`config.mk`:
```
export PLATFORM = ihp-sg13g2
export DESIGN_NAME = hex_keypad
export DESIGN_NICKNAME = d
export VERILOG_FILES = /design/src/rtl/keypad_pkg.sv /design/src/rtl/hex_keypad_sync2.sv /design/src/rtl/hex_keypad.sv
export SDC_FILE = /design/constraint.sdc
export NUM_CORES = 1
export LEC_CHECK = 0
export ABC_AREA = 1
export BUFFER_PORTS_ARGS = -buffer_cell sg13g2_buf_2
export CAP_MARGIN = 20
export CORE_MARGIN = 18
export CORE_UTILIZATION = 51
export DETAILED_ROUTE_END_ITERATION = 7
export GPL_ROUTABILITY_DRIVEN = 0
export PLACE_DENSITY = 0.74
export SETUP_SLACK_MARGIN = 0.1
export SYNTH_ARGS = -nofsm -noshare
export SYNTH_HDL_FRONTEND = slang
export SYNTH_SLANG_ARGS = --single-unit
```
`constraint.sdc`:
```
create_clock -name clk_in -period 1.1 [get_ports clk_in]
set_input_delay 0 -clock clk_in [delete_from_list [all_inputs] [get_ports clk_in]]
set_output_delay 0 -clock clk_in [all_outputs]
set_load 0.01 [all_outputs]
```
`src/rtl/keypad_pkg.sv`:
```
// Shared types and helpers for the hex keypad scanner.
package keypad_pkg;

    localparam int ROWS = 4;
    localparam int COLS = 4;

    typedef enum logic [1:0] {
        SCAN     = 2'd0,
        DEBOUNCE = 2'd1,
        HELD     = 2'd2
    } keypad_state_t;

    typedef logic [3:0] key_code_t;

    function automatic logic is_one_hot(input logic [COLS-1:0] v);
        return (v != 4'b0000) && ((v & (v - 4'b0001)) == 4'b0000);
    endfunction

    // Only meaningful when the argument is one-hot.
    function automatic logic [1:0] col_index(input logic [COLS-1:0] v);
        logic [1:0] idx;
        case (v)
            4'b0010: idx = 2'd1;
            4'b0100: idx = 2'd2;
            4'b1000: idx = 2'd3;
            default: idx = 2'd0;
        endcase
        return idx;
    endfunction

endpackage

```
`src/rtl/hex_keypad_sync2.sv`:
```
// Two-flop synchronizer; resets to all ones, the released level of the columns.
module sync2 #(
    parameter int WIDTH = 4
) (
    input  logic             clk,
    input  logic             rst_n,
    input  logic [WIDTH-1:0] d,
    output logic [WIDTH-1:0] q
);

    logic [WIDTH-1:0] meta_r;
    logic [WIDTH-1:0] q_r;

    // Synchronizer chain.
    always_ff @(posedge clk or negedge rst_n) begin
        if (!rst_n) begin
            meta_r <= {WIDTH{1'b1}};
            q_r    <= {WIDTH{1'b1}};
        end else begin
            meta_r <= d;
            q_r    <= meta_r;
        end
    end

    assign q = q_r;

endmodule

```
`src/rtl/hex_keypad.sv`:
```
// 4x4 hex keypad scanner: row drive, debounced press/release, nibble shift register.
module hex_keypad
    import keypad_pkg::*;
#(
    parameter int SCAN_DIV       = 1000,
    parameter int DEBOUNCE_SCANS = 4
) (
    input  logic        clk_in,
    input  logic        rst_n_in,
    output logic [3:0]  row_select_out,
    input  logic [3:0]  col_sense_in,
    output logic        key_valid_out,
    output logic [3:0]  key_code_out,
    output logic [15:0] value_out,
    input  logic        clear_in
);

    localparam int DW = $clog2(SCAN_DIV);
    localparam int CW = $clog2(DEBOUNCE_SCANS + 1);
    localparam logic [DW-1:0] DWELL_LAST = DW'(SCAN_DIV - 1);
    localparam logic [CW-1:0] COUNT_DONE = CW'(DEBOUNCE_SCANS);

    logic [COLS-1:0] col_raw_s;
    logic [COLS-1:0] col_s;
    logic            sample_s;
    logic            one_hot_s;
    logic [1:0]      col_idx_s;

    keypad_state_t   state_r, state_nxt_s;
    logic [DW-1:0]   dwell_r;
    logic [1:0]      row_r, row_nxt_s;
    logic [1:0]      col_r;
    logic [CW-1:0]   match_r, match_nxt_s;
    logic [CW-1:0]   release_r, release_nxt_s;
    logic            advance_s, latch_s, report_s;
    key_code_t       report_code_s;

    logic [3:0]      row_sel_r, row_sel_nxt_s;
    logic            key_valid_r;
    key_code_t       key_code_r, key_code_nxt_s;
    logic [15:0]     value_r, value_nxt_s;

    sync2 #(.WIDTH(COLS)) u_sync (
        .clk   (clk_in),
        .rst_n (rst_n_in),
        .d     (col_sense_in),
        .q     (col_raw_s)
    );

    assign col_s     = ~col_raw_s;
    assign sample_s  = (dwell_r == DWELL_LAST);
    assign one_hot_s = is_one_hot(col_s);
    assign col_idx_s = col_index(col_s);

    // State, dwell counter, scan row and debounce counters.
    always_ff @(posedge clk_in or negedge rst_n_in) begin
        if (!rst_n_in) begin
            state_r   <= SCAN;
            dwell_r   <= {DW{1'b0}};
            row_r     <= 2'd0;
            col_r     <= 2'd0;
            match_r   <= {CW{1'b0}};
            release_r <= {CW{1'b0}};
        end else begin
            state_r   <= state_nxt_s;
            dwell_r   <= sample_s ? {DW{1'b0}} : dwell_r + DW'(1);
            row_r     <= row_nxt_s;
            col_r     <= latch_s ? col_idx_s : col_r;
            match_r   <= match_nxt_s;
            release_r <= release_nxt_s;
        end
    end

    // Next-state and counter decisions, evaluated only at sample points.
    always_comb begin
        state_nxt_s   = state_r;
        match_nxt_s   = match_r;
        release_nxt_s = release_r;
        advance_s     = 1'b0;
        latch_s       = 1'b0;
        report_s      = 1'b0;
        if (sample_s) begin
            case (state_r)
                SCAN: begin
                    if (one_hot_s) begin
                        latch_s     = 1'b1;
                        match_nxt_s = CW'(1);
                        if (COUNT_DONE == CW'(1)) begin
                            report_s      = 1'b1;
                            release_nxt_s = {CW{1'b0}};
                            state_nxt_s   = HELD;
                        end else begin
                            state_nxt_s   = DEBOUNCE;
                        end
                    end else begin
                        advance_s = 1'b1;
                    end
                end
                DEBOUNCE: begin
                    if (one_hot_s && (col_idx_s == col_r)) begin
                        match_nxt_s = match_r + CW'(1);
                        if ((match_r + CW'(1)) == COUNT_DONE) begin
                            report_s      = 1'b1;
                            release_nxt_s = {CW{1'b0}};
                            state_nxt_s   = HELD;
                        end else begin
                            state_nxt_s   = DEBOUNCE;
                        end
                    end else begin
                        advance_s   = 1'b1;
                        state_nxt_s = SCAN;
                    end
                end
                HELD: begin
                    if (col_s == 4'b0000) begin
                        if ((release_r + CW'(1)) == COUNT_DONE) begin
                            release_nxt_s = {CW{1'b0}};
                            advance_s     = 1'b1;
                            state_nxt_s   = SCAN;
                        end else begin
                            release_nxt_s = release_r + CW'(1);
                        end
                    end else begin
                        release_nxt_s = {CW{1'b0}};
                    end
                end
                default: begin
                    state_nxt_s = SCAN;
                end
            endcase
        end else begin
            state_nxt_s = state_r;
        end
    end

    // Next values of row drive and report outputs; clear wins over the shift.
    always_comb begin
        row_nxt_s      = advance_s ? row_r + 2'd1 : row_r;
        row_sel_nxt_s  = ~(4'b0001 << row_nxt_s);
        report_code_s  = latch_s ? {row_r, col_idx_s} : {row_r, col_r};
        key_code_nxt_s = key_code_r;
        value_nxt_s    = value_r;
        if (report_s) begin
            key_code_nxt_s = report_code_s;
        end else begin
            key_code_nxt_s = key_code_r;
        end
        if (clear_in) begin
            value_nxt_s = 16'h0000;
        end else if (report_s) begin
            value_nxt_s = {value_r[11:0], report_code_s};
        end else begin
            value_nxt_s = value_r;
        end
    end

    // Output registers.
    always_ff @(posedge clk_in or negedge rst_n_in) begin
        if (!rst_n_in) begin
            row_sel_r   <= 4'b1110;
            key_valid_r <= 1'b0;
            key_code_r  <= 4'h0;
            value_r     <= 16'h0000;
        end else begin
            row_sel_r   <= row_sel_nxt_s;
            key_valid_r <= report_s;
            key_code_r  <= key_code_nxt_s;
            value_r     <= value_nxt_s;
        end
    end

    assign row_select_out = row_sel_r;
    assign key_valid_out  = key_valid_r;
    assign key_code_out   = key_code_r;
    assign value_out      = value_r;

endmodule

```
==> results by group, run 1 <==
Worst setup path
  • CP max stage cell: dfrbpq_2
  • Reg-to-Reg Start: u_sync.q[1]
  • WS Path Type: reg2reg
  • FF-to-FF setup slack: -0.18 ns
  • CP max FO: 5
  • Most frequent CP cell: nor2_2
  • Reg2reg path depth: 12
  • Data arrival, critical path: 1.40 ns
  • Critical Path End Type: flip-flop
  • WP data required: 1.22 ns
  • CP peak stage delay: 0.21 ns
  • R2R Path End: value_out[2]
  • Crit-path cells: nor2_2 > nand2_2 > nor2_2 > xnor2_1 > nand3_1 > buf_4 > nor2_2 > nand2_2 > inv_4 > nor2_2 > buf_1 > a21o_1
  • Critical Path Start Type: flip-flop

Clocking
  • Clk sinks: 55
  • # H-tree levels: 3
  • CTS buffer count: 9
  • CTS Buffer Depth: 2
  • Clock latency on the worst-skew pair: 0.23 ns
  • CTS tree: built
  • CTS Root Cell: buf_4
  • Clock transition at path regs: 0.05 ns

Synth
  • Post-Syn Area per Cell: 17.2 sq um
  • Post-synth top area cell: dfrbpq_1
  • Synth top area cells: dfrbpq_1, nand2_1, nand3_1
  • Seq cells post-synth: 55
  • Yosys Warn Count: 1
  • Mapped cell area: 4350 sq um
  • Post-synth top area share: 62.0%
  • Post-synthesis sequential area ratio: 62.0%
  • Net Count, Synth: 260
  • Mapped Cells: 253
  • Unique masters post-synth: 28

Timing
  • Final Critical Period: 1.28 ns
  • Max-slew violations: 0
  • Slew @ Worst Pin: 0.214 ns
  • Final period utilization: 116%
  • Post-route setup slack: -0.177 ns
  • Final setup skew: 0.00524 ns
  • Setup violators final: 39
  • Slew margin rel.: 91.5%
  • Final Hold Slack: 0.0554 ns
  • Fmax: 783 MHz
  • Fin. Hold Viols: 0
  • RSZ-0062 raised after global routing: true
  • Setup TNS: -4.66 ns
  • Max-fanout violation count: 0

Pwr
  • Clock share of power: 21.7%
  • Max VDD drop: 0.00620 V
  • Combinational fraction of design power: 3.3%
  • Net Sw Frac: 13.5%
  • Sequential share of power: 75.0%
  • P_int: 3.11 mW
  • PwrDens: 625 nW/um^2
  • Overall Power: 3.59 mW
  • P_leak: 198 nW
  • Sw power: 0.484 mW

Die
  • Die Y: 128 microns
  • Tapcell count: 0
  • Starting Density: 52.3%
  • # IOs: 32
  • Row cnt: 24
  • Die area: 16500 sq um
  • CORE AREA: 8320 sq um
  • Die width: 128 microns

Worst hold path
  • HP Start: clear_in
  • Worst min path class: in2reg
  • Hold Path End: value_out[3]
  • Hold depth: 3

Global routing
  • Antenna violations before repair: 0
  • Global-route wire length before repair: 11600 microns
  • Pin count of the biggest net entering global routing: 9
  • GRT Overall Usage: 6.33%
  • Grt ovf: 0
  • Vias in the first global route: 2053

Final layout
  • Post-layout instance area: 5740 sq um
  • N_diodes: 0
  • Final net count: 386
  • Finished Layout Cells: 384
  • Syn-to-layout area delta: 32.0%
  • Final core utilization: 69.0%
  • Layout cell share with drive strength beyond 1: 29.7%

Placed design
  • Placed Area: 5000 sq um
  • Post-place setup slack: -0.189 ns
  • Post-detail-place hpwl: 5070 microns
  • # placed instances: 330
  • Port Buffer Count: 31

Detailed routing
  • Remaining DRCs: 0
  • Vias per Instance: 5.21
  • First-pass detailed-route iteration total: 4
  • Routed len/inst: 18.9 microns
  • Vias after detailed routing: 1999
  • Post-route ant nets: 0
  • Metal4 wire len: 174 microns
  • Metal3 routed WL: 2820 microns
  • Metal2 WL: 4280 microns
  • 1st-iter DRT viols: 115
  • Post-Route WL: 7280 microns

Job
  • Max Cap Viol: 0

Status
  • Failing checks: setup timing
  • Status: finished, violations left
per-layer routing:
layer	global-route usage, %	part of all wire, %	up-vias
Metal3	9.08	39	19
Metal4	0	2.4	0
Metal2	17.2	59	870
Metal1	-	-	1110
Metal5	0	0	-
critical path, delay by kind of cell (launching register included):
family	cells	cell delay [ns]
compound gates	1	0.11
xor+xnor	1	0.09
flops	1	0.21
simple gates	7	0.53
buf+inv	3	0.22
synth_stat cells:
master    instances
nand2b_1          3
nor3_2            1
nand2_1          56
mux2_1            1
nor2b_2           1
a21oi_1          10
buf_8             1
nand2_2           3
nor2b_1           4
nor2_1           20
inv_2             2
mux2_2            1
buf_4             1
nand3_1          25
and2_1            1
nor2_2            6
nor3_1            6
dfrbpq_1         55
o21ai_1           8
inv_1            34
a22oi_1           2
nor4_2            1
a21o_1            2
nand4_1           2
xnor2_1           3
buf_1             1
or3_1             1
xor2_1            2
flip-flops by register name (all words and copies together), names as in the netlist:
register        cells
key_valid_out       1
state_r             2
u_sync.q            4
col_r               2
key_code_out        4
dwell_r            10
u_sync.meta_r       4
row_r               2
value_out          16
match_r             3
row_select_out      4
release_r           3
kinds of logic after synthesis:
kind of cell | after synthesis | share of synthesized area [%]
flip-flops | 55 | 62.0
AO/OA/AOI/OAI | 22 | 4.84
multiplexers | 2 | 0.876
AND/OR/NAND/NOR | 130 | 25.0
buffers and inverters | 39 | 5.63
XOR/XNOR | 5 | 1.67
power by group through the flow:
stage / registers [mW] / clock network, mW / logic (mW)
after floorplan: 2.73 / 0 / 0.0349
after detailed placement: 2.73 / 0 / 0.0937
after CTS: 2.69 / 0.808 / 0.108
final: 2.69 / 0.780 / 0.118
after global routing: 2.69 / 0.872 / 0.130
after global placement: 2.73 / 0 / 0.0912
cell type report:
class / count / area [sq um]
inverters: 36 / 223
repair buffers: 118 / 1090
fillers: 387 / 2580
clock buffers: 15 / 174
flip-flops and latches: 55 / 2710
clock inverters: 1 / 5.44
multi-input cells: 159 / 1540
repair_timing:
action / CTS / global route
endpoints found under the setup margin: 40 / 43
endpoints found under the hold margin: 5 / 3
setup buffers: 10 / 21
pin swaps: 10 / 10
resized for setup: 19 / 33
hold buffers: 6 / 1
worst max path at each step:
stage | startpoint | end | cells after the start
3_3_place_gp | dwell_r[0] | release_r[0] | 8
5_1_grt | u_sync.q[1] | value_out[2] | 12
2_1_floorplan | u_sync.q[1] | value_out[2] | 11
3_5_place_dp | dwell_r[2] | release_r[0] | 7
4_1_cts | dwell_r[1] | value_out[10] | 11
6_report | u_sync.q[1] | value_out[2] | 12
layout by cell type (no fill, tap or decap), types with 9 or more instances in the layout:
| cell type | count |
|---|---|
| nor2_1 | 12 |
| nand2_2 | 22 |
| nand3_1 | 25 |
| nor2_2 | 14 |
| inv_1 | 30 |
| nand2_1 | 37 |
| buf_2 | 38 |
| buf_4 | 12 |
| dfrbpq_1 | 48 |
| a21oi_1 | 9 |
| buf_1 | 71 |
No activity file was read; power rests on OpenSTA's default activity.
==> inputs of run 2 (changes only) <==
Settings changed: CAP_MARGIN 20 to unset.
Clock period 1.1 ns to 1.04 ns, I/O delays scaled along.
==> results by group, run 2 (synthesized netlist as in run 1, its figures left out) <==
Pwr
  • PwrDens: 651 nW/um^2 (+4.1%)
  • P_leak: 194 nW (-2.0%)
  • Sequential share of power: 75.2% (+0.2 points)
  • Overall Power: 3.79 mW (+5.5%)
  • Combinational fraction of design power: 3.2% (about the same)
  • Max VDD drop: 0.00901 V (+45%)
  • P_int: 3.28 mW (+5.6%)
  • Sw power: 0.506 mW (+4.6%)
  • Net Sw Frac: 13.4% (-0.11 points)
  • Clock share of power: 21.5% (-0.2 points)

Worst setup path
  • R2R Path End: dwell_r[2]
  • WS Path Type: reg2reg
  • Critical Path End Type: flip-flop
  • Critical Path Start Type: flip-flop
  • WP data required: 1.16 ns (-0.06 ns)
  • Data arrival, critical path: 1.37 ns (-0.03 ns)
  • CP max FO: 2 (-3)
  • Reg2reg path depth: 15 (+3)
  • FF-to-FF setup slack: -0.21 ns (-0.04 ns)
  • Reg-to-Reg Start: dwell_r[0]

Timing
  • Fin. Hold Viols: 0 (unchanged)
  • Slew margin rel.: 91.1% (-0.33 points)
  • Slew @ Worst Pin: 0.223 ns (+0.00830 ns)
  • Final setup skew: 0.00645 ns (+0.00121 ns)
  • Max-fanout violation count: 0 (unchanged)
  • RSZ-0062 raised after global routing: true
  • Setup violators final: 42 (+7.7%)
  • Post-route setup slack: -0.213 ns (-0.0352 ns)
  • Final Critical Period: 1.25 ns (-0.0248 ns)
  • Fmax: 798 MHz (+2.0%)
  • Max-slew violations: 0 (unchanged)
  • Final period utilization: 120% (+4.3 points)

Worst hold path
  • Hold Path End: u_sync.q[3]
  • Hold depth: 0 (-3)
  • HP Start: u_sync.meta_r[3]
  • Worst min path class: reg2reg

Clocking
  • CTS Buffer Depth: 2 (unchanged)
  • Clk sinks: 55 (unchanged)
  • CTS Root Cell: buf_4
  • Clock transition at path regs: 0.05 ns (about the same)
  • CTS tree: built
  • Clock latency on the worst-skew pair: 0.23 ns (about the same)
  • # H-tree levels: 3 (unchanged)
  • CTS buffer count: 9 (unchanged)

Detailed routing
  • Routed len/inst: 19.2 microns (+1.3%)
  • Post-route ant nets: 0 (unchanged)
  • Vias after detailed routing: 2045 (+2.3%)
  • First-pass detailed-route iteration total: 4 (unchanged)
  • 1st-iter DRT viols: 131 (+14%)
  • Vias per Instance: 5.20 (about the same)
  • Post-Route WL: 7540 microns (+3.7%)
  • Remaining DRCs: 0 (unchanged)

Global routing
  • Global-route wire length before repair: 11700 microns (+0.81%)
  • Vias in the first global route: 2026 (-1.3%)
  • Pin count of the biggest net entering global routing: 9 (unchanged)
  • Grt ovf: 0 (unchanged)
  • GRT Overall Usage: 6.36% (+0.025 points)
  • Antenna violations before repair: 0 (unchanged)

Status
  • Failing checks: setup timing
  • Status: finished, violations left

Placed design
  • Placed Area: 5060 sq um (+1.2%)
  • Post-detail-place hpwl: 5310 microns (+4.8%)
  • Port Buffer Count: 31 (unchanged)
  • # placed instances: 340 (+3.0%)

Die
  • # IOs: 32 (unchanged)
  • CORE AREA: 8320 sq um (unchanged)
  • Die Y: 128 microns (unchanged)
  • Starting Density: 52.3% (unchanged)
  • Row cnt: 24 (unchanged)
  • Die width: 128 microns (unchanged)
  • Die area: 16500 sq um (unchanged)
  • Tapcell count: 0 (unchanged)

Final layout
  • Syn-to-layout area delta: 33.8%
  • Max reg flops: 16 (unchanged)
  • Final net count: 395 (+2.3%)
  • Post-layout instance area: 5820 sq um (+1.3%)
  • Final core utilization: 69.9% (+0.92 points)
  • Filler cells: 387 (unchanged)
  • Commonest non-fill, non-tap cell in the layout: buf_1
  • Most frequent cells in the layout: buf_1, dfrbpq_1, buf_2, nand2_1, inv_1
  • N_diodes: 0 (unchanged)
  • Finished Layout Cells: 393 (+2.3%)
  • Layout cell share with drive strength beyond 1: 32.8% (+3.1 points)

Job
  • Max Cap Viol: 0 (unchanged)
-- run 2: cell types whose count changed in the layout (fill, tap and decap cells not counted), sizes merged --
| cell | before | now |
|---|---|---|
| buf | 126 | 136 |
| dlygate4sd3 | 7 | 6 |
-- run 2: final cells by class --
| type | count | area [sq um] | share of cell area, % |
|---|---|---|---|
| multi-input combinational | 159 | 1590 | 27.4 |
| sequential | 55 | 2710 | 46.5 |
| clock inverter | 1 | 5.44 | 0.0936 |
| clock buffer | 15 | 174 | 2.99 |
| inverter | 36 | 218 | 3.74 |
| timing repair buffer | 127 | 1120 | 19.2 |
-- run 2: worst max path at each step --
stage                     start              end  slack (ns)  cells after the start
global placement    u_sync.q[1]  key_code_out[1]       -0.19                      9
finish               dwell_r[0]       dwell_r[2]       -0.21                     15
global route         dwell_r[0]       dwell_r[2]       -0.32                     15
floorplan           u_sync.q[1]     value_out[2]       -0.17                     11
detailed placement  u_sync.q[1]  key_code_out[1]       -0.22                      9
CTS                 u_sync.q[0]     release_r[1]       -0.17                     11
-- run 2: power by group through the flow --
stage / registers [mW] / clock network, mW / logic [mW]
4_1_cts: 2.85 / 0.854 / 0.118
5_1_grt: 2.84 / 0.921 / 0.135
3_5_place_dp: 2.89 / 0 / 0.0979
3_3_place_gp: 2.89 / 0 / 0.0955
6_report: 2.85 / 0.815 / 0.122
2_1_floorplan: 2.89 / 0 / 0.0370
-- run 2: worst max-delay path, stage by stage (launching register included) --
cell	delay [ns]
dfrbpq_2	0.20
nand2_2	0.06
buf_1	0.07
buf_1	0.06
buf_1	0.06
buf_1	0.07
buf_1	0.06
buf_1	0.06
buf_1	0.06
buf_1	0.06
buf_1	0.06
buf_1	0.06
buf_1	0.06
buf_1	0.06
buf_1	0.07
xnor2_1	0.08
-- run 2: timing repair --
action,CTS,global route
endpoints found under the hold margin,9,0
setup buffers,11,20
pin swaps,20,16
hold buffers,6,0
resized for setup,33,29
setup endpoints to repair,42,43
-- run 2: through the flow --
stage | setup slack, ns | hold slack (ns) | TNS (ns)
CTS | -0.173 | 0.198 | -5.32
detailed placement | -0.219 | 0.109 | -5.69
finish | -0.213 | 0.197 | -6.43
global route | -0.321 | 0.202 | -10.56
global placement | -0.191 | 0.108 | -4.47
floorplan | -0.165 | 0.0508 | -2.50
-- run 2: metal layers --
layer / track usage (%) / vias to the layer above / routed length, microns
Metal5: 0 / - / 0
Metal2: 17.8 / 876 / 4550
Metal1: - / 1127 / -
Metal4: 0 / 0 / 257
Metal3: 8.77 / 42 / 2730
==> inputs of run 3 (changes only) <==
Settings changed: CORE_MARGIN 18 to 22, CORE_UTILIZATION 51 to 55, PLACE_DENSITY 0.74 to 0.76.
Clock period 1.04 ns to 1.5 ns, I/O delays scaled along.
==> results by group, run 3 (synthesized netlist as in run 1, its figures left out) <==
Status
  • Status: finished clean

Clocking
  • CTS Buffer Depth: 2 (unchanged)
  • # H-tree levels: 3 (unchanged)
  • CTS buffer count: 9 (unchanged)
  • Clock transition at path regs: 0.05 ns (about the same)
  • CTS Root Cell: buf_4
  • CTS tree: built
  • Clk sinks: 55 (unchanged)
  • Clock latency on the worst-skew pair: 0.23 ns (about the same)

Timing
  • Slew @ Worst Pin: 0.216 ns (-0.00641 ns)
  • Final setup skew: 0.00461 ns (-0.00184 ns)
  • Max-slew violations: 0 (unchanged)
  • Setup TNS: 0 ns (+6.43 ns)
  • Max-fanout violation count: 0 (unchanged)
  • Fmax: 752 MHz (-5.8%)
  • Final Critical Period: 1.33 ns (+0.0777 ns)
  • RSZ-0062 raised after global routing: true
  • Slew margin rel.: 91.4% (+0.26 points)
  • Fin. Hold Viols: 0 (unchanged)
  • Final period utilization: 88.7% (-32 points)
  • Setup violators final: 0 (-100%)

Worst setup path
  • CP max FO: 6 (+4)
  • WP data required: 1.62 ns (+0.46 ns)
  • WS Path Type: reg2reg
  • Critical Path End Type: flip-flop
  • Critical Path Start Type: flip-flop
  • Data arrival, critical path: 1.45 ns (+0.08 ns)

Global routing
  • Global-route wire length before repair: 10300 microns (-12%)
  • Pin count of the biggest net entering global routing: 9 (unchanged)
  • Vias in the first global route: 1716 (-15%)
  • Grt ovf: 0 (unchanged)
  • Antenna violations before repair: 0 (unchanged)
  • GRT Overall Usage: 5.20% (-1.2 points)

Die
  • # IOs: 32 (unchanged)
  • CORE AREA: 7720 sq um (-7.2%)
  • Starting Density: 56.3% (+4.0 points)
  • Die width: 133 microns (+3.6%)
  • Row cnt: 23 (-4.2%)
  • Die Y: 133 microns (+3.6%)
  • Die area: 17700 sq um (+7.3%)
  • Tapcell count: 0 (unchanged)

Detailed routing
  • Post-route ant nets: 0 (unchanged)
  • Metal2 WL: 3810 microns (-16%)
  • Vias per Instance: 5.54 (+6.5%)
  • Vias after detailed routing: 1757 (-14%)
  • Top layer in use: Metal4
  • First-pass detailed-route iteration total: 4 (unchanged)
  • 1st-iter DRT viols: 62 (-53%)
  • Post-Route WL: 6500 microns (-14%)
  • Metal4 wire len: 119 microns (-54%)
  • Remaining DRCs: 0 (unchanged)
  • Metal3 routed WL: 2570 microns (-6.0%)
  • Routed len/inst: 20.5 microns (+6.9%)

Final layout
  • Layout cell share with drive strength beyond 1: 20.8% (-12 points)
  • Commonest non-fill, non-tap cell in the layout: nand2_1
  • Filler cells: 398 (+2.8%)
  • Most frequent cells in the layout: nand2_1, dfrbpq_1, inv_1, buf_2, nand3_1
  • Syn-to-layout area delta: 15.1%
  • Post-layout instance area: 5010 sq um (-14%)
  • N_diodes: 0 (unchanged)
  • Max reg flops: 16 (unchanged)
  • Final net count: 325 (-18%)

Pwr
  • P_leak: 193 nW (-0.71%)
  • Max VDD drop: 0.00650 V (-28%)
  • PwrDens: 509 nW/um^2 (-22%)
  • Overall Power: 2.55 mW (-33%)

Job
  • Max Cap Viol: 0 (unchanged)

Placed design
  • Post-detail-place hpwl: 4840 microns (-8.8%)
  • Port Buffer Count: 31 (unchanged)
  • Placed Area: 4700 sq um (-7.1%)

Worst hold path
  • Worst min path class: reg2reg
==> run 3: path summary, 6_finish.rpt <==
kind / from / depth (start not counted) / slack [ns] / to
min reg2reg: u_sync.meta_r[3] / 0 / 0.20 / u_sync.q[3]
max in group asynchronous: rst_n_in / 4 / 0.65 / value_out[2]
max: u_sync.q[1] / 9 / 0.17 / key_code_out[1]
min in group asynchronous: rst_n_in / 2 / 0.34 / dwell_r[7]
max reg2reg: u_sync.q[1] / 9 / 0.17 / key_code_out[1]
min: u_sync.meta_r[3] / 0 / 0.20 / u_sync.q[3]
==> run 3: power by group <==
group          switching, mW  total (mW)  internal [mW]
logic                 0.0425      0.0705         0.0281
registers            0.00429        1.97           1.97
clock network          0.283       0.506          0.223
total                  0.329        2.55           2.22
==> run 3: timing repair <==
action                     CTS  global route
pin swaps                    0             4
setup endpoints to repair    9            28
hold buffers                 6             0
setup buffers                0             4
gates resized for setup      2            10
hold endpoints to repair     8             0
==> run 3: cell type report <==
| class | count | area [sq um] | area share [%] |
|---|---|---|---|
| Timing Repair Buffer | 57 | 550 | 11.0 |
| Clock inverter | 1 | 5.44 | 0.109 |
| Sequential cell | 55 | 2700 | 53.9 |
| Inverter | 36 | 203 | 4.06 |
| Clock buffer | 9 | 131 | 2.61 |
| Multi-Input combinational cell | 159 | 1420 | 28.3 |
==> run 3: worst max-delay path: stages, from the launching register on <==
cell	delay, ns
dfrbpq_2	0.21
nor2_2	0.08
nand2_2	0.06
nor2_2	0.06
xnor2_1	0.09
nand3_1	0.15
nor2_2	0.12
nand2_1	0.16
inv_2	0.10
mux2_1	0.17
==> run 3: per-layer routing <==
layer	up-vias	track usage, %
Metal1	974	-
Metal2	763	14.3
Metal3	20	7.40
Metal4	0	0
Metal5	-	0
==> run 3: stage by stage <==
stage | utilization [%] | setup WS [ns] | hold WS [ns] | std cells
global placement | 60.9 | 0.199 | 0.107 | 297
global route | 64.9 | 0.0655 | 0.203 | 317
CTS | 64.0 | 0.106 | 0.197 | 313
floorplan | - | 0.289 | 0.0508 | 253
finish | 64.9 | 0.170 | 0.198 | 317
detailed placement | 60.9 | 0.114 | 0.111 | 297
